## src/rtl/dma_pcie_wb_ctxt_pkg.sv

```systemverilog
// ---------------------------------------------------------------------------
// dma_pcie_wb_ctxt_pkg
// Shared types for the writeback-context RAM controller: entry index and
// entry data types, the controller state enum, the read-pipeline tag and
// the even byte-parity helper used on both the write and the read side.
// ---------------------------------------------------------------------------
package dma_pcie_wb_ctxt_pkg;

  localparam int ENT_IDX_W  = 11;   // {dir, qid[9:0]}
  localparam int ENT_DATA_W = 64;
  localparam int ENT_PAR_W  = ENT_DATA_W / 8;
  localparam int RAM_DATA_W = 128;  // RAM read port is wider than an entry

  typedef logic [ENT_IDX_W-1:0]  ent_idx_t;
  typedef logic [ENT_DATA_W-1:0] ent_data_t;
  typedef logic [ENT_PAR_W-1:0]  ent_par_t;

  typedef enum logic {
    INIT = 1'b0,
    RUN  = 1'b1
  } ctl_state_e;

  // One slot of the read pipeline: travels alongside the RAM read.
  typedef struct packed {
    logic     vld;
    ent_idx_t qid;
  } rd_tag_t;

  // Even parity per byte: bit i is the XOR of byte i.
  function automatic ent_par_t byte_par(input ent_data_t d);
    ent_par_t p;
    for (int i = 0; i < ENT_PAR_W; i++) begin
      p[i] = ^d[8*i +: 8];
    end
    return p;
  endfunction

endpackage

```

## src/rtl/dma_pcie_mi_8Bx2048_4Bwe_ram_if.sv

```systemverilog
// ---------------------------------------------------------------------------
// dma_pcie_mi_8Bx2048_4Bwe_ram_if
// Port bundle of the 2048 x 8B writeback-context RAM.
//   m : controller side (drives write/read requests, receives read data)
//   s : RAM side
// Signals:
//   wen[1:0]   per-32-bit write enable      wadr  write entry index
//   wdat[63:0] write data                   wpar  even byte parity of wdat
//   ren        read enable                  radr  read entry index
//   rdat[127:0] read data (only [63:0] carries the entry)
//   rpar[7:0]  stored byte parity           rsbe/rdbe single/double bit error
// ---------------------------------------------------------------------------
interface dma_pcie_mi_8Bx2048_4Bwe_ram_if;
  import dma_pcie_wb_ctxt_pkg::*;

  logic [1:0]            wen;
  ent_idx_t              wadr;
  ent_data_t             wdat;
  ent_par_t              wpar;
  logic                  ren;
  ent_idx_t              radr;
  logic [RAM_DATA_W-1:0] rdat;
  ent_par_t              rpar;
  logic                  rsbe;
  logic                  rdbe;

  modport m (
    output wen, wadr, wdat, wpar, ren, radr,
    input  rdat, rpar, rsbe, rdbe
  );

  modport s (
    input  wen, wadr, wdat, wpar, ren, radr,
    output rdat, rpar, rsbe, rdbe
  );
endinterface

```

## src/rtl/dma_pcie_wb_ctxt_ctl_if.sv

```systemverilog
// ---------------------------------------------------------------------------
// dma_pcie_wb_ctxt_ctl_if
// Request/response bundle between the queue-context engine and the
// writeback-context controller.
//   master : queue-context engine (issues writes/reads, sinks responses)
//   slave  : dma_pcie_wb_ctxt_ctl
// Write:    wr_vld/wr_rdy, wr_qid, wr_be[1:0], wr_data[63:0]
// Read:     rd_vld/rd_rdy, rd_qid
// Response: rsp_vld (no backpressure), rsp_qid, rsp_data, rsp_sbe, rsp_err
// ---------------------------------------------------------------------------
interface dma_pcie_wb_ctxt_ctl_if;
  import dma_pcie_wb_ctxt_pkg::*;

  logic      wr_vld;
  logic      wr_rdy;
  ent_idx_t  wr_qid;
  logic [1:0] wr_be;
  ent_data_t wr_data;
  logic      rd_vld;
  logic      rd_rdy;
  ent_idx_t  rd_qid;
  logic      rsp_vld;
  ent_idx_t  rsp_qid;
  ent_data_t rsp_data;
  logic      rsp_sbe;
  logic      rsp_err;

  modport master (
    output wr_vld, wr_qid, wr_be, wr_data, rd_vld, rd_qid,
    input  wr_rdy, rd_rdy, rsp_vld, rsp_qid, rsp_data, rsp_sbe, rsp_err
  );

  modport slave (
    input  wr_vld, wr_qid, wr_be, wr_data, rd_vld, rd_qid,
    output wr_rdy, rd_rdy, rsp_vld, rsp_qid, rsp_data, rsp_sbe, rsp_err
  );
endinterface

```

## src/rtl/dma_pcie_wb_ctxt_rdpipe.sv

```systemverilog
// ---------------------------------------------------------------------------
// dma_pcie_wb_ctxt_rdpipe
// Carries {valid, qid} of each RAM read for RD_LAT cycles so it lines up
// with the RAM data, checks byte parity, and registers the response.
// Also keeps the saturating single-bit / uncorrectable error counters.
// Ports:
//   clk, rst            clock, synchronous active-high clear
//   ren_i, radr_i       RAM read request as driven to the RAM
//   rdat_i, rpar_i      entry data and stored parity from the RAM
//   rsbe_i, rdbe_i      RAM corrected / uncorrectable error flags
//   rsp_*_o             registered read response
//   sbe_cnt_o, err_cnt_o saturating error counters
// ---------------------------------------------------------------------------
module dma_pcie_wb_ctxt_rdpipe
  import dma_pcie_wb_ctxt_pkg::*;
#(
  parameter int RD_LAT = 2,
  parameter int CNT_W  = 16
) (
  input  logic             clk,
  input  logic             rst,
  input  logic             ren_i,
  input  ent_idx_t         radr_i,
  input  ent_data_t        rdat_i,
  input  ent_par_t         rpar_i,
  input  logic             rsbe_i,
  input  logic             rdbe_i,
  output logic             rsp_vld_o,
  output ent_idx_t         rsp_qid_o,
  output ent_data_t        rsp_data_o,
  output logic             rsp_sbe_o,
  output logic             rsp_err_o,
  output logic [CNT_W-1:0] sbe_cnt_o,
  output logic [CNT_W-1:0] err_cnt_o
);

  rd_tag_t [RD_LAT-1:0] tag_q;
  rd_tag_t [RD_LAT-1:0] tag_d;

  // Stage 0 captures the read as it is presented to the RAM; the last stage
  // is valid in the same cycle the RAM returns the data.
  for (genvar gi = 0; gi < RD_LAT; gi++) begin : g_tag
    if (gi == 0) begin : g_head
      assign tag_d[gi] = '{vld: ren_i, qid: radr_i};
    end else begin : g_body
      assign tag_d[gi] = tag_q[gi-1];
    end
  end

  always_ff @(posedge clk) begin
    if (rst) tag_q <= '0;
    else     tag_q <= tag_d;
  end

  rd_tag_t tail;
  logic    par_bad;
  logic    err_d;
  logic    sbe_d;

  assign tail    = tag_q[RD_LAT-1];
  assign par_bad = |(byte_par(rdat_i) ^ rpar_i);
  assign err_d   = par_bad | rdbe_i;
  // A corrected error is not worth reporting if the word is unusable anyway.
  assign sbe_d   = rsbe_i & ~err_d;

  logic             rsp_vld_q;
  ent_idx_t         rsp_qid_q;
  ent_data_t        rsp_data_q;
  logic             rsp_sbe_q;
  logic             rsp_err_q;
  logic [CNT_W-1:0] sbe_cnt_q;
  logic [CNT_W-1:0] err_cnt_q;

  always_ff @(posedge clk) begin
    if (rst) begin
      rsp_vld_q  <= 1'b0;
      rsp_qid_q  <= '0;
      rsp_data_q <= '0;
      rsp_sbe_q  <= 1'b0;
      rsp_err_q  <= 1'b0;
      sbe_cnt_q  <= '0;
      err_cnt_q  <= '0;
    end else begin
      rsp_vld_q <= tail.vld;
      rsp_sbe_q <= tail.vld & sbe_d;
      rsp_err_q <= tail.vld & err_d;
      if (tail.vld) begin
        rsp_qid_q  <= tail.qid;
        rsp_data_q <= rdat_i;
      end
      if (tail.vld && sbe_d && !(&sbe_cnt_q)) sbe_cnt_q <= sbe_cnt_q + 1'b1;
      if (tail.vld && err_d && !(&err_cnt_q)) err_cnt_q <= err_cnt_q + 1'b1;
    end
  end

  assign rsp_vld_o  = rsp_vld_q;
  assign rsp_qid_o  = rsp_qid_q;
  assign rsp_data_o = rsp_data_q;
  assign rsp_sbe_o  = rsp_sbe_q;
  assign rsp_err_o  = rsp_err_q;
  assign sbe_cnt_o  = sbe_cnt_q;
  assign err_cnt_o  = err_cnt_q;

endmodule

```

## src/rtl/dma_pcie_wb_ctxt_ctl.sv

```systemverilog
// ---------------------------------------------------------------------------
// dma_pcie_wb_ctxt_ctl
// Master-side controller of the 2048 x 8B writeback-context RAM (one 64-bit
// writeback base per queue: 1024 H2C + 1024 C2H). After reset it zeroes every
// entry, then accepts context writes and reads, generates byte parity on
// writes and returns parity-checked read responses at fixed latency.
// Ports:
//   clk, rst   single clock, synchronous active-high reset
//   req        request/response bundle (slave side)
//   ram        RAM port (controller side)
//   init_done  RAM clear complete
//   sbe_cnt    saturating count of responses with rsp_sbe
//   err_cnt    saturating count of responses with rsp_err
// ---------------------------------------------------------------------------
module dma_pcie_wb_ctxt_ctl
  import dma_pcie_wb_ctxt_pkg::*;
#(
  parameter int RD_LAT  = 2,
  parameter int NUM_ENT = 2048,
  parameter int CNT_W   = 16
) (
  input  logic                          clk,
  input  logic                          rst,
  dma_pcie_wb_ctxt_ctl_if.slave         req,
  dma_pcie_mi_8Bx2048_4Bwe_ram_if.m     ram,
  output logic                          init_done,
  output logic [CNT_W-1:0]              sbe_cnt,
  output logic [CNT_W-1:0]              err_cnt
);

  ctl_state_e state_q, state_d;
  ent_idx_t   idx_q, idx_d;
  logic       init_done_q, init_done_d;

  logic [1:0] wen_q, wen_d;
  ent_idx_t   wadr_q, wadr_d;
  ent_data_t  wdat_q, wdat_d;
  ent_par_t   wpar_q, wpar_d;
  logic       ren_q, ren_d;
  ent_idx_t   radr_q, radr_d;

  logic wr_rdy_w;
  logic rd_rdy_w;
  logic collision;

  // A read of an entry that is being written this very cycle must wait one
  // cycle so it is driven to the RAM after the write lands.
  assign collision = req.wr_vld & req.rd_vld & (req.wr_qid == req.rd_qid) &
                     (req.wr_be != 2'b00);

  always_comb begin
    state_d     = state_q;
    idx_d       = idx_q;
    init_done_d = init_done_q;
    wen_d       = 2'b00;
    wadr_d      = wadr_q;
    wdat_d      = wdat_q;
    wpar_d      = wpar_q;
    ren_d       = 1'b0;
    radr_d      = radr_q;
    wr_rdy_w    = 1'b0;
    rd_rdy_w    = 1'b0;

    unique case (state_q)
      INIT: begin
        wen_d  = 2'b11;
        wadr_d = idx_q;
        wdat_d = '0;
        wpar_d = '0;
        if (idx_q == ent_idx_t'(NUM_ENT - 1)) state_d = RUN;
        else                                  idx_d   = idx_q + 1'b1;
      end
      RUN: begin
        // init_done_q lags the state by one cycle, so handshakes open
        // together with init_done.
        init_done_d = 1'b1;
        wr_rdy_w    = init_done_q;
        rd_rdy_w    = init_done_q & ~collision;
        if (req.wr_vld && wr_rdy_w) begin
          wen_d  = req.wr_be;
          wadr_d = req.wr_qid;
          wdat_d = req.wr_data;
          wpar_d = byte_par(req.wr_data);
        end
        if (req.rd_vld && rd_rdy_w) begin
          ren_d  = 1'b1;
          radr_d = req.rd_qid;
        end
      end
      default: state_d = INIT;
    endcase
  end

  always_ff @(posedge clk) begin
    if (rst) begin
      state_q     <= INIT;
      idx_q       <= '0;
      init_done_q <= 1'b0;
      wen_q       <= 2'b00;
      wadr_q      <= '0;
      wdat_q      <= '0;
      wpar_q      <= '0;
      ren_q       <= 1'b0;
      radr_q      <= '0;
    end else begin
      state_q     <= state_d;
      idx_q       <= idx_d;
      init_done_q <= init_done_d;
      wen_q       <= wen_d;
      wadr_q      <= wadr_d;
      wdat_q      <= wdat_d;
      wpar_q      <= wpar_d;
      ren_q       <= ren_d;
      radr_q      <= radr_d;
    end
  end

  assign ram.wen  = wen_q;
  assign ram.wadr = wadr_q;
  assign ram.wdat = wdat_q;
  assign ram.wpar = wpar_q;
  assign ram.ren  = ren_q;
  assign ram.radr = radr_q;

  assign req.wr_rdy = wr_rdy_w;
  assign req.rd_rdy = rd_rdy_w;
  assign init_done  = init_done_q;

  // The upper half of the RAM read word carries nothing for this table.
  logic unused_rdat_hi;
  assign unused_rdat_hi = ^ram.rdat[RAM_DATA_W-1:ENT_DATA_W];

  dma_pcie_wb_ctxt_rdpipe #(
    .RD_LAT (RD_LAT),
    .CNT_W  (CNT_W)
  ) u_rdpipe (
    .clk        (clk),
    .rst        (rst),
    .ren_i      (ren_q),
    .radr_i     (radr_q),
    .rdat_i     (ram.rdat[ENT_DATA_W-1:0]),
    .rpar_i     (ram.rpar),
    .rsbe_i     (ram.rsbe),
    .rdbe_i     (ram.rdbe),
    .rsp_vld_o  (req.rsp_vld),
    .rsp_qid_o  (req.rsp_qid),
    .rsp_data_o (req.rsp_data),
    .rsp_sbe_o  (req.rsp_sbe),
    .rsp_err_o  (req.rsp_err),
    .sbe_cnt_o  (sbe_cnt),
    .err_cnt_o  (err_cnt)
  );

endmodule

```

## src/flat_wrapper.sv

```systemverilog
// flat-port wrapper written by rule: the top's interface ports become plain ports
module dma_pcie_wb_ctxt_ctl_flat import dma_pcie_wb_ctxt_pkg::*;
#(
  parameter int RD_LAT  = 2,
  parameter int NUM_ENT = 2048,
  parameter int CNT_W   = 16
)
  (clk, rst, init_done, sbe_cnt, err_cnt, req_wr_vld, req_wr_qid, req_wr_be, req_wr_data, req_rd_vld, req_rd_qid, req_wr_rdy, req_rd_rdy, req_rsp_vld, req_rsp_qid, req_rsp_data, req_rsp_sbe, req_rsp_err, ram_wen, ram_wadr, ram_wdat, ram_wpar, ram_ren, ram_radr, ram_rdat, ram_rpar, ram_rsbe, ram_rdbe);
  dma_pcie_wb_ctxt_ctl_if req_i ();
  dma_pcie_mi_8Bx2048_4Bwe_ram_if ram_i ();
  input  logic clk;
  input  logic rst;
  output logic init_done;
  output logic [CNT_W-1:0] sbe_cnt;
  output logic [CNT_W-1:0] err_cnt;
  input wire logic [$bits(req_i.wr_vld)-1:0] req_wr_vld;
  input wire logic [$bits(req_i.wr_qid)-1:0] req_wr_qid;
  input wire logic [$bits(req_i.wr_be)-1:0] req_wr_be;
  input wire logic [$bits(req_i.wr_data)-1:0] req_wr_data;
  input wire logic [$bits(req_i.rd_vld)-1:0] req_rd_vld;
  input wire logic [$bits(req_i.rd_qid)-1:0] req_rd_qid;
  output wire logic [$bits(req_i.wr_rdy)-1:0] req_wr_rdy;
  output wire logic [$bits(req_i.rd_rdy)-1:0] req_rd_rdy;
  output wire logic [$bits(req_i.rsp_vld)-1:0] req_rsp_vld;
  output wire logic [$bits(req_i.rsp_qid)-1:0] req_rsp_qid;
  output wire logic [$bits(req_i.rsp_data)-1:0] req_rsp_data;
  output wire logic [$bits(req_i.rsp_sbe)-1:0] req_rsp_sbe;
  output wire logic [$bits(req_i.rsp_err)-1:0] req_rsp_err;
  output wire logic [$bits(ram_i.wen)-1:0] ram_wen;
  output wire logic [$bits(ram_i.wadr)-1:0] ram_wadr;
  output wire logic [$bits(ram_i.wdat)-1:0] ram_wdat;
  output wire logic [$bits(ram_i.wpar)-1:0] ram_wpar;
  output wire logic [$bits(ram_i.ren)-1:0] ram_ren;
  output wire logic [$bits(ram_i.radr)-1:0] ram_radr;
  input wire logic [$bits(ram_i.rdat)-1:0] ram_rdat;
  input wire logic [$bits(ram_i.rpar)-1:0] ram_rpar;
  input wire logic [$bits(ram_i.rsbe)-1:0] ram_rsbe;
  input wire logic [$bits(ram_i.rdbe)-1:0] ram_rdbe;
  assign req_i.wr_vld = req_wr_vld;
  assign req_i.wr_qid = req_wr_qid;
  assign req_i.wr_be = req_wr_be;
  assign req_i.wr_data = req_wr_data;
  assign req_i.rd_vld = req_rd_vld;
  assign req_i.rd_qid = req_rd_qid;
  assign req_wr_rdy = req_i.wr_rdy;
  assign req_rd_rdy = req_i.rd_rdy;
  assign req_rsp_vld = req_i.rsp_vld;
  assign req_rsp_qid = req_i.rsp_qid;
  assign req_rsp_data = req_i.rsp_data;
  assign req_rsp_sbe = req_i.rsp_sbe;
  assign req_rsp_err = req_i.rsp_err;
  assign ram_wen = ram_i.wen;
  assign ram_wadr = ram_i.wadr;
  assign ram_wdat = ram_i.wdat;
  assign ram_wpar = ram_i.wpar;
  assign ram_ren = ram_i.ren;
  assign ram_radr = ram_i.radr;
  assign ram_i.rdat = ram_rdat;
  assign ram_i.rpar = ram_rpar;
  assign ram_i.rsbe = ram_rsbe;
  assign ram_i.rdbe = ram_rdbe;
  dma_pcie_wb_ctxt_ctl #(.RD_LAT(RD_LAT), .NUM_ENT(NUM_ENT), .CNT_W(CNT_W)) u_core (.clk(clk), .rst(rst), .req(req_i), .ram(ram_i), .init_done(init_done), .sbe_cnt(sbe_cnt), .err_cnt(err_cnt));
endmodule
```

## config.mk

```make
export PLATFORM = ihp-sg13g2
export DESIGN_NAME = dma_pcie_wb_ctxt_ctl_flat
export DESIGN_NICKNAME = d
export VERILOG_FILES = /design/src/rtl/dma_pcie_wb_ctxt_pkg.sv /design/src/rtl/dma_pcie_mi_8Bx2048_4Bwe_ram_if.sv /design/src/rtl/dma_pcie_wb_ctxt_ctl_if.sv /design/src/rtl/dma_pcie_wb_ctxt_rdpipe.sv /design/src/rtl/dma_pcie_wb_ctxt_ctl.sv /design/src/flat_wrapper.sv
export SDC_FILE = /design/constraint.sdc
export NUM_CORES = 1
export LEC_CHECK = 0
export ABC_AREA = 1
export BUFFER_PORTS_ARGS = -buffer_cell sg13g2_buf_1
export CORE_UTILIZATION = 52
export CTS_CLUSTER_DIAMETER = 200
export DETAILED_ROUTE_END_ITERATION = 7
export PLACE_DENSITY = 0.82
export SYNTH_ARGS = -nofsm -noshare
export SYNTH_HDL_FRONTEND = slang
export SYNTH_HIERARCHICAL = 1
export SYNTH_SLANG_ARGS = --single-unit
```

## constraint.sdc

```tcl
create_clock -name clk -period 2.1 [get_ports clk]
set_input_delay 0.105 -clock clk [delete_from_list [all_inputs] [get_ports clk]]
set_output_delay 0.105 -clock clk [all_outputs]
set_load 0.02 [all_outputs]
```

# Yosys cells after proc, flatten, opt, wreduce, memory -nomap -nowiden
# Cells that the tools add are included.
[classes] muxes=13 add_sub_neg=3 n_eq_ne=3 n_reduce_logical=31 bitwise_logic=13
[ops] operator="64-bit case mux with 2 select lines" n=1
[ops] operator="8-bit XOR reduction" n=16
[ops] operator="64-bit 2-to-1 mux" n=1
[ops] operator="16-bit by 1-bit adder with 16-bit output, second input constant" n=2
[ops] operator="16-bit AND reduction" n=2
[ops] operator="11-bit case mux with 2 select lines" n=1
[ops] operator="8-bit case mux with 2 select lines" n=1
[ops] operator="11-bit by 1-bit adder with 11-bit output, second input constant" n=1
[ops] operator="11-bit equality test" n=1
[ops] operator="11-bit equality test, second input constant" n=1
[ops] operator="11-bit 2-to-1 mux" n=1
[ops] operator="8-bit 2-to-1 mux" n=1
[ops] operator="8-bit OR reduction" n=1
[ops] operator="8-bit XOR" n=1
[ops] operator="1-bit AND" n=7
[ops] operator="1-bit logical AND" n=6
[ops] operator="1-bit 2-to-1 mux" n=5
[ops] operator="1-bit NOT" n=4
[ops] operator="2-bit case mux with 2 select lines" n=1
[ops] operator="2-bit AND reduction" n=2
[ops] operator="1-bit zero test" n=2
[ops] operator="2-bit 2-to-1 mux" n=1
[ops] operator="2-bit != test, second input constant" n=1
[ops] operator="2-bit nonzero test" n=1
[ops] operator="other kinds (2)" n=2
[totals] reg_bits=244 inputBits=230 word_cells=83

# Depth between registers and ports, before layout
# Gate-level depths: netlist (run 1).
[depth] word_depth=8 ltp_mapped=17

# Hierarchy
# The synthesis (run 1) kept the hierarchy.
[modules_own_cells] module="dma_pcie_wb_ctxt_rdpipe" cells_each=772 area_each_um2=12374.2 seq_area_each_um2=6564.5 instances=1
[modules_own_cells] module="dma_pcie_wb_ctxt_ctl" cells_each=568 area_each_um2=9602.7 seq_area_each_um2=5388.8 instances=1

# Worst setup path before layout (run 1)
# Ideal clock, no wire load.
[synth_path] path_kind="reg2reg" from="reg u_core.u_rdpipe.sbe_cnt_q[0], in the netlist u_core/u_rdpipe/sbe_cnt_o[0]" to="reg u_core.u_rdpipe.sbe_cnt_q[10], in the netlist u_core/u_rdpipe/sbe_cnt_o[10]" path_stages_with_launch=14 path_buffers=3 required_ns=1.974 setup_time_ns=0.126 arrival_ns=1.548 setup_slack_ns=0.427 cell_sequence="dfrbpq_1 nand2_2 nor3_2 nand4_1 buf_4 nor4_2 nand3_1 nor3_2 nand3_1 buf_4 nand2_2 buf_8 nand2_2 a21oi_2"
[synth_via] elab_chain_cells=3
[synth_rtl] element="start: declaration" line_no="dma_pcie_wb_ctxt_rdpipe.sv:71" rtl="logic [CNT_W-1:0] sbe_cnt_q;"
[synth_rtl] element="start signal: assignment" line_no="dma_pcie_wb_ctxt_rdpipe.sv:91" rtl="if (tail.vld && sbe_d && !(&sbe_cnt_q)) sbe_cnt_q <= sbe_cnt_q + 1'b1;"
[synth_rtl] element="parallel branches: the longest is 3 deep, another holds 16-bit by 1-bit adder with 16-bit output"
# Several ways; the timed one is not identified.
# A chain may end at the register's enable or synchronous reset.

# Worst setup path after layout (run 1)
[layout_path] from="in ram_rdat[37]" to="reg u_core.u_rdpipe.sbe_cnt_q[8], in the netlist u_core/u_rdpipe/sbe_cnt_o[8]"
[layout_via] elab_chain_cells=8
[layout_rtl] element="start: declaration" line_no="flat_wrapper.sv:35" rtl="input wire logic [$bits(ram_i.rdat)-1:0] ram_rdat;"
[layout_rtl] element="8-bit XOR reduction" line_no="dma_pcie_wb_ctxt_pkg.sv:33" rtl="p[i] = ^d[8*i +: 8];"
[layout_rtl] element="8-bit XOR" line_no="dma_pcie_wb_ctxt_rdpipe.sv:61" rtl="assign par_bad = |(byte_par(rdat_i) ^ rpar_i);"
[layout_rtl] element="8-bit OR reduction" line_no="dma_pcie_wb_ctxt_rdpipe.sv:61"
[layout_rtl] element="1-bit OR" line_no="dma_pcie_wb_ctxt_rdpipe.sv:62" rtl="assign err_d = par_bad | rdbe_i;"
[layout_rtl] element="1-bit NOT" line_no="dma_pcie_wb_ctxt_rdpipe.sv:64" rtl="assign sbe_d = rsbe_i & ~err_d;"
[layout_rtl] element="1-bit AND" line_no="dma_pcie_wb_ctxt_rdpipe.sv:64"
[layout_rtl] element="1-bit logical AND (2 in series)" line_no="dma_pcie_wb_ctxt_rdpipe.sv:91"
# Every way passes these cells.

==> results.toml, run 1 <==
[setup_path]
arrival_ns = 2.20
crit_top_cell = "nand2_1"
crit_path_end_kind = "flip-flop"
crit_family = "simple AND/OR/NAND/NOR gates"
worst_setup_path_start_kind = "primary input"
path_buf_inv = 4
critical_path.max_stage_delay_ns = 0.36
cp_cell_sequence = "dlygate4sd3_1 > buf_1 > xnor2_1 > xnor2_1 > nand2_1 > and3_1 > nor3_1 > nand3_1 > buf_4 > nor2_2 > nand2_2 > buf_1 > nand2_1 > nand2_1 > nor2_2"
cpMaxStageDelayCell = "dlygate4sd3_1"
required_ns = 2.27
critPathMaxFanout = 8
criticalPathCategory = "in2reg"

[finish]
diodes = 0
synthToLayoutAreaGrowth_pct = 32.22
fin_nets = 2311
fin_util_pct = 69.46
stdcell_count = 2081
multi_input_area_um2 = 8546
stdcell_area_um2 = 29060
nFillCells = 1902
seqCellArea_um2 = 11950
drive_above_1_share_pct = 4.998

[routing]
drt-total-wl_mm = 52.83
metal4_length_mm = 2.692
drc_errors = 0
vias_per_cell = 5.444
top_layer_used = "Metal5"
dr_total_vias = 11330
metal2Wirelength_mm = 26.61
drt_iter0_drc = 808
drtPass1Iterations = 5
wl_metal3_mm = 23.47
wl_per_cell_um = 25.39
ant_nets = 0

[floorplan]
ioPinCount = 440
fp.dieW_um = 240.6
tap_cells = 0
core_um2 = 41840
initial_core_util_pct = 52.54
dieHeight_um = 240.6
row_count = 54
die_area_um2 = 57890

[cts]
clockBufferDepth = 3
cts_buffers = 40
post_cts_resized = 0
clock_latency_ns = 0.30
path_clk_slew_ns = 0.03
cts-htree-levels = 3
cts_tree = "built"
clock-root-buffer = "buf_8"
clock_sinks = 244

[pwr]
pwr-share-seq_pct = 58.2
p_switching_mw = 1.728
power_leakage_nw = 978.8
ir_worst_vdd_mv = 6.041
power_frac_comb_pct = 6.0
powerDensity_nw_per_um2 = 372.9
swShare_pct = 15.95
intPower_mw = 9.109
pwr-share-clk_pct = 35.8

[sta]
drv_slew = 0
relSlewSlack_pct = 84.98
fanout_violations = 0
hold_viol_final = 0
clock_skew_ns = 0.01074
worst_pin_slew_ns = 0.3766
hold_ws_ns = 0.02029
finalSetupTns_ns = 0
fmax_mhz = 493.0
finalCriticalPeriod_ns = 2.029
fin_crit_sh_pct = 96.60
setup_viol = 0

[synth]
synth_flop_cell = "dfrbpq_1"
netlist_area_um2 = 21980
yosys_warnings = 5
yosys.area.top_type = "dfrbpq_1"
yosysMostFrequentCell = "dfrbpq_1"
ys_seq_elements = 244
synth.area.top_cells = "dfrbpq_1 (54%), xnor2_1 (7.3%), a21oi_1 (5.3%)"
synth_top_area_share_pct = 54.39
syn_avg_cell_area_um2 = 16.40
syn_inst = 1340
synth_commonest_cells = "dfrbpq_1 (244), nand2_1 (142), inv_1 (141), nor2_1 (132), a21oi_1 (129)"
ys_seq_area_share_pct = 54.39
yosysUniqueCellTypes = 28

[placement]
io_buffers = 375
dp.cells = 1989
hpwlAfterDp_mm = 41.23
globalplace.congestion = 0.6269
post_dp_cell_area_um2 = 26620

[global_route]
grt_pass1_wl_mm = 79.42
grt_overflow = 0
track_usage_pct = 11.79
grt_max_degree = 9
antenna_found_initial = 0
grt_pass1_vias = 11190

[run_status]
status = "complete, no violations"

[run]
maxCapViolCount = 0

[min_path]
worstHoldPathType = "in2reg"
-- flip-flops by register name, summed over array words and instances (netlist names) --
name                        cells
u_core/u_rdpipe/rsp_data_o     64
u_core/init_done                1
u_core/ram.ren                  1
u_core/u_rdpipe/rsp_qid_o      11
u_core/state_q                  1
u_core/ram.wpar                 8
u_core/ram.radr                11
u_core/ram.wdat                64
u_core/u_rdpipe/rsp_sbe_o       1
u_core/u_rdpipe/rsp_vld_o       1
u_core/u_rdpipe/sbe_cnt_o      16
u_core/u_rdpipe/rsp_err_o       1
u_core/ram.wadr                11
u_core/u_rdpipe/err_cnt_o      16
u_core/ram.wen                  2
u_core/u_rdpipe/tag_q          12
u_core/idx_q                   11
u_core/u_rdpipe/tag_d          12
-- cells in the final DEF (no fill, tap or decap), drive strengths merged, types with 35 or more instances in the layout --
| master | synthesis | routed |
|---|---|---|
| nor2b | 35 | 35 |
| buf | 80 | 535 |
| nand3 | 50 | 50 |
| a22oi | 73 | 73 |
| dlygate4sd3 | 0 | 43 |
| a21oi | 139 | 139 |
| nand2 | 154 | 154 |
| xnor2 | 110 | 110 |
| nor2 | 149 | 149 |
| o21ai | 77 | 77 |
| tiehi | 2 | 244 |
| dfrbpq | 244 | 244 |
| inv | 142 | 143 |
-- power by group through the flow --
stage	registers [mW]	clock network [mW]	logic, mW
floorplan	6.36	0	0.368
global placement	6.36	0	0.552
detailed placement	6.36	0	0.566
CTS	6.31	3.92	0.621
global route	6.31	4.09	0.711
finish	6.31	3.88	0.649
-- logic make-up (layout without fill, tap and decap cells) --
logic type	count (synthesis)	count (layout)	share of synthesized area, %
flip-flops	244	244	54.39
other	2	244	0.06605
buffers and inverters	222	721	6.671
AO/OA/AOI/OAI	290	290	12.83
AND/OR/NAND/NOR	438	438	16.54
XOR/XNOR	144	144	9.511
-- final timing paths --
path | from | to | slack [ns] | cells past startpoint
worst max register to register | u_core/u_rdpipe/sbe_cnt_o[0] | u_core/u_rdpipe/sbe_cnt_o[0] | 0.21 | 11
worst min-delay path | ram_rsbe | u_core/u_rdpipe/rsp_sbe_o | 0.02 | 3
worst min register to register | u_core/u_rdpipe/tag_d[19] | u_core/u_rdpipe/tag_q[19] | 0.25 | 1
worst max-delay path | ram_rdat[37] | u_core/u_rdpipe/sbe_cnt_o[8] | 0.07 | 15
-- area by class of cell --
cell class	count	area share (%)
tie	244	6.094
clock inverter	1	0.03746
multi-input combinational	872	29.41
inverter	142	2.666
timing repair buffer	537	14.94
clock buffer	41	5.725
sequential	244	41.13
-- per-stage QoR --
stage	total power, mW	setup slack [ns]
after floorplan	6.730	0.4266
after global placement	6.912	0.1780
after detailed placement	6.926	0.06875
after CTS	10.85	0.05261
after global routing	11.11	-0.02782
final	10.84	0.07144
-- worst min-delay path: stages --
cell and delay, ns:
buf_1 0.06, nand2_1 0.06, nor3_1 0.05
-- what timing repair did --
item / 4_1_cts / 5_1_grt
endpoints found under the setup margin: 0 / 27
setup buffers: 0 / 7
hold buffers: 41 / 2
endpoints found under the hold margin: 41 / 2
-- layer usage --
layer	vias to the layer above	track usage, %
Metal5	-	0
Metal4	6	0.5590
Metal3	398	18.40
Metal1	5806	-
Metal2	5119	29.40
(Power assumes the default switching activity.)
==> run 2: changes to the inputs <==
- PLACE_DENSITY: 0.82 -> 0.79
==> results.toml, run 2 (synthesis gave the netlist of run 1 again) <==
[run_status]
status = "complete, no violations"

[setup_path]
criticalPathCategory = "in2reg"
critical_path.max_stage_delay_ns = 0.36
worst_setup_path_start_kind = "primary input"
required_ns = 2.26
critPathMaxFanout = 8
arrival_ns = 2.16
cpMaxStageDelayCell = "dlygate4sd3_1"
cp_cell_sequence = "dlygate4sd3_1 > buf_1 > xnor2_1 > xor2_1 > nand2_1 > nand2_1 > nor2_1 > nor2_1 > nand2_1 > nor2_1 > nand3_1 > nor2_2 > buf_1 > nand3_1 > a21oi_2"
crit_path_end_kind = "flip-flop"

[routing]
ant_nets = 0
drt-total-wl_mm = 51.56
drt_iter0_drc = 744
dr_total_vias = 11060
drc_errors = 0
vias_per_cell = 5.341
drtPass1Iterations = 5
wl_per_cell_um = 24.90

[placement]
globalplace.congestion = 0.6272
hpwlAfterDp_mm = 41.71
io_buffers = 375
dp.cells = 1990

[sta]
finalCriticalPeriod_ns = 2.001
setup_viol = 0
relSlewSlack_pct = 87.28
hold_viol_final = 0
fanout_violations = 0
drv_slew = 0
finalSetupTns_ns = 0
fin_crit_sh_pct = 95.27
worst_pin_slew_ns = 0.3190
rsz0062_at_grt = "false"
fmax_mhz = 499.8
clock_skew_ns = 0.005154

[floorplan]
fp.dieW_um = 240.6
ioPinCount = 440
core_um2 = 41840
dieHeight_um = 240.6
row_count = 54
initial_core_util_pct = 52.54
tap_cells = 0
die_area_um2 = 57890

[finish]
stdcell_count = 2071
fin_nets = 2301
most-common-layout-cells = "buf_1 (491), dfrbpq_1 (244), tiehi (244)"
layout_commonest_cell = "buf_1"
drive_above_1_share_pct = 4.684
diodes = 0
synthToLayoutAreaGrowth_pct = 31.22

[cts]
clock-root-buffer = "buf_8"
cts-htree-levels = 3
clock_latency_ns = 0.29
cts_buffers = 40
clockBufferDepth = 3
path_clk_slew_ns = 0.02
cts_tree = "built"
clock_sinks = 244

[pwr]
power_frac_comb_pct = 5.9
pwr-share-clk_pct = 35.7
p_switching_mw = 1.696
intPower_mw = 9.099
powerDensity_nw_per_um2 = 374.3
swShare_pct = 15.71
pwr-share-seq_pct = 58.4
ir_worst_vdd_mv = 18.91
power_leakage_nw = 984.2

[global_route]
grt_overflow = 0
grt_pass1_vias = 11010
grt_pass1_wl_mm = 78.21
track_usage_pct = 11.55
grt_max_degree = 9
antenna_found_initial = 0

[min_path]
worstHoldPathType = "in2reg"

[run]
maxCapViolCount = 0
[run 2: cell count changes in the layout (fill, tap and decap cells not counted), sizes merged]
cell,change
buf,+2
dlygate4sd3,-12
[run 2: worst max-delay path: cells and delay by family]
kind                      cells  cell delay [ns]
AOI/OAI and AO/OA             1             0.09
xor gates and xnor gates      2             0.34
and+or+nand+nor               9             0.97
buffers and inverters         3             0.66
[run 2: final timing paths]
check,start,endpoint,slack (ns),cells after the start
worst min register to register,u_core/u_rdpipe/tag_d[22],u_core/u_rdpipe/tag_q[22],0.25,1
worst max-delay path,ram_rdat[17],u_core/u_rdpipe/sbe_cnt_o[10],0.1,15
worst max register to register,u_core/u_rdpipe/err_cnt_o[0],u_core/u_rdpipe/err_cnt_o[8],0.20,12
worst min-delay path,ram_rdat[58],u_core/u_rdpipe/rsp_data_o[58],0.02,3
[run 2: metrics by stage]
stage / setup WS [ns] / util (%) / power [mW] / cell area [µm²] / hold WS (ns)
floorplan: 0.4266 / - / 6.730 / 23740 / 0.2043
global placement: 0.2382 / 63.56 / 6.912 / 26590 / 0.2484
detailed placement: 0.1419 / 63.56 / 6.928 / 26590 / 0.2478
CTS: 0.1104 / 68.77 / 10.81 / 28770 / 0.0004312
global route: 0.01674 / 68.94 / 11.07 / 28840 / 0.0004639
finish: 0.09928 / 68.94 / 10.80 / 28840 / 0.01811
[run 2: final cells by class]
| type | instances | area [µm²] |
|---|---|---|
| multi-input combinational | 872 | 8553 |
| tie | 244 | 1771 |
| inverter | 142 | 774.7 |
| clock inverter | 1 | 10.89 |
| clock buffer | 41 | 1664 |
| sequential | 244 | 11950 |
| timing repair buffer | 527 | 4115 |
| fill | 1944 | 12990 |
[run 2: layer usage]
layer | up-vias | share of wire [%] | GRT usage, % | routed length (µm)
Metal1 | 5779 | - | - | -
Metal2 | 4920 | 51 | 29.01 | 26300
Metal3 | 360 | 44 | 18.04 | 22800
Metal4 | 2 | 4.7 | 0.3097 | 2446
Metal5 | - | 0.041 | 0 | 21
[run 2: power groups by stage]
stage | combinational, mW | clock (mW) | sequential (mW)
2_1_floorplan | 0.368 | 0 | 6.36
3_3_place_gp | 0.552 | 0 | 6.36
3_5_place_dp | 0.567 | 0 | 6.36
4_1_cts | 0.608 | 3.89 | 6.31
5_1_grt | 0.699 | 4.07 | 6.31
6_report | 0.635 | 3.85 | 6.31
[run 2: what timing repair did]
action / in CTS / in global routing
resized for setup: 0 / 1
hold endpoints to repair: 31 / 0
setup endpoints to repair: 0 / 20
setup buffers: 0 / 8
hold buffers: 31 / 0
==> run 3: changes to the inputs <==
- REMOVE_ABC_BUFFERS: not set -> 1
==> results.toml, run 3 (synthesis gave the netlist of run 1 again) <==
[run_status]
status = "complete, no violations"

[setup_path]
reg2reg_to = "u_core/u_rdpipe/err_cnt_o[5]"
cp_cell_sequence = "dlygate4sd3_1 > buf_1 > xor2_1 > xor2_1 > nand2_1 > nand2_1 > nor2b_1 > nor2_1 > nand2_1 > nor2_1 > nand3_1 > buf_4 > nor2_2 > buf_1 > buf_1 > nand3_1 > a21oi_1"
reg2reg_from = "u_core/u_rdpipe/err_cnt_o[0]"
crit_path_end_kind = "flip-flop"
rrSetupSlack_ns = 0.10
worst_setup_path_start_kind = "primary input"
criticalPathCategory = "in2reg"
crit_family = "buffers and inverters"
critPathMaxFanout = 8
critical_path.max_stage_delay_ns = 0.35
required_ns = 2.26
cpMaxStageDelayCell = "dlygate4sd3_1"
r2r_cells = 13
arrival_ns = 2.16
path_buf_inv = 5

[routing]
ant_nets = 0
drt_iter0_drc = 716
drtPass1Iterations = 5
dr_total_vias = 11140
vias_per_cell = 5.344
drt-total-wl_mm = 51.37
wl_per_cell_um = 24.65
drc_errors = 0

[finish]
most-common-layout-cells = "buf_1 (499), dfrbpq_1 (244), tiehi (244)"
nFillCells = 1916
synthToLayoutAreaGrowth_pct = 31.81
multi_input_area_um2 = 8546
diodes = 0
seqCellArea_um2 = 11950
layout_commonest_cell = "buf_1"
drive_above_1_share_pct = 4.702
fin_nets = 2314
stdcell_area_um2 = 28970

[cts]
clock_latency_ns = 0.29
cts-htree-levels = 3
path_clk_slew_ns = 0.03
cts_tree = "built"
clock_sinks = 244
clock-root-buffer = "buf_8"
cts_buffers = 40
clockBufferDepth = 3

[floorplan]
initial_core_util_pct = 52.54
fp.dieW_um = 240.6
core_um2 = 41840
tap_cells = 0
ioPinCount = 440
dieHeight_um = 240.6
die_area_um2 = 57890
row_count = 54

[placement]
hpwlAfterDp_mm = 41.08
post_dp_cell_area_um2 = 26640
globalplace.congestion = 0.5954
io_buffers = 375

[global_route]
grt_pass1_wl_mm = 77.49
grt_pass1_vias = 11040
antenna_found_initial = 0
track_usage_pct = 11.41
grt_max_degree = 9
grt_overflow = 0

[sta]
worst_pin_slew_ns = 0.3002
fanout_violations = 0
setup_viol = 0
fin_crit_sh_pct = 95.49
finalCriticalPeriod_ns = 2.005
clock_skew_ns = 0.007659
finalSetupTns_ns = 0
hold_viol_final = 0
relSlewSlack_pct = 88.03
drv_slew = 0
fmax_mhz = 498.7

[run]
maxCapViolCount = 0

[pwr]
ir_worst_vdd_mv = 8.727
powerDensity_nw_per_um2 = 372.6
power_leakage_nw = 979.3
finalPower_mw = 10.80

[min_path]
min_to = "u_core/u_rdpipe/rsp_data_o[22]"
worstHoldPathType = "in2reg"
min_from = "ram_rdat[22]"
holdPathStages = 3
[run 3: changes by cell type in the layout (fill, tap and decap cells not counted), sizes merged]
cell	change
dlygate4sd3	+3
buf	+10
[run 3: repair_timing]
action,in CTS,in global routing
setup buffers,0,12
endpoints found under the hold margin,34,0
gates resized for setup,0,1
hold buffers,34,0
setup endpoints to repair,0,19
[run 3: metal layers]
layer,routed length (µm),global-route usage [%]
Metal2,26360,28.64
Metal4,2157,0.2644
Metal3,22690,17.79
Metal5,157,0.06004
[run 3: worst max path at each step]
stage	from	endpoint	slack, ns	depth (start not counted)
2_1_floorplan	u_core/u_rdpipe/tag_q[23]	u_core/u_rdpipe/sbe_cnt_o[6]	-0.61	6
3_3_place_gp	u_core/u_rdpipe/err_cnt_o[0]	u_core/u_rdpipe/err_cnt_o[4]	0.18	12
3_5_place_dp	u_core/u_rdpipe/err_cnt_o[0]	u_core/u_rdpipe/err_cnt_o[6]	0.08	12
4_1_cts	u_core/u_rdpipe/err_cnt_o[0]	u_core/u_rdpipe/err_cnt_o[6]	0.08	12
5_1_grt	u_core/u_rdpipe/err_cnt_o[0]	u_core/u_rdpipe/err_cnt_o[5]	-0.05	13
6_report	ram_rdat[24]	u_core/u_rdpipe/sbe_cnt_o[1]	0.09	17
[run 3: cell type report]
cell class / instances / area share [%]
clock buffers: 41 / 5.743
clock inverters: 1 / 0.03758
inverters: 142 / 2.674
multi-input cells: 872 / 29.50
flip-flops and latches: 244 / 41.26
tie cells: 244 / 6.113
repair buffers: 540 / 14.67
[run 3: through the flow]
| stage | hold slack [ns] | std cells | util (%) | setup slack [ns] |
|---|---|---|---|---|
| after floorplan | 0.1549 | 1502 | - | -0.6057 |
| after global placement | 0.2481 | 1996 | 63.67 | 0.1797 |
| after detailed placement | 0.2492 | 1996 | 63.67 | 0.08056 |
| after CTS | 0.0005284 | 2072 | 69.00 | 0.07565 |
| after global routing | 0.001641 | 2084 | 69.25 | -0.05368 |
| final | 0.01868 | 2084 | 69.25 | 0.09478 |
[run 3: power breakdown]
group	switching, mW	total (mW)	internal (mW)
registers	0.00433	6.31	6.31
clock network	1.33	3.86	2.53
logic	0.363	0.629	0.266
total	1.69	10.8	9.10
[run 3: worst reg2reg max path, delay by kind of cell (launching register included)]
kind / cells / stage delay [ns]
and+or+nand+nor: 11 / 1.36
buffers and inverters: 2 / 0.28
DFF: 1 / 0.24
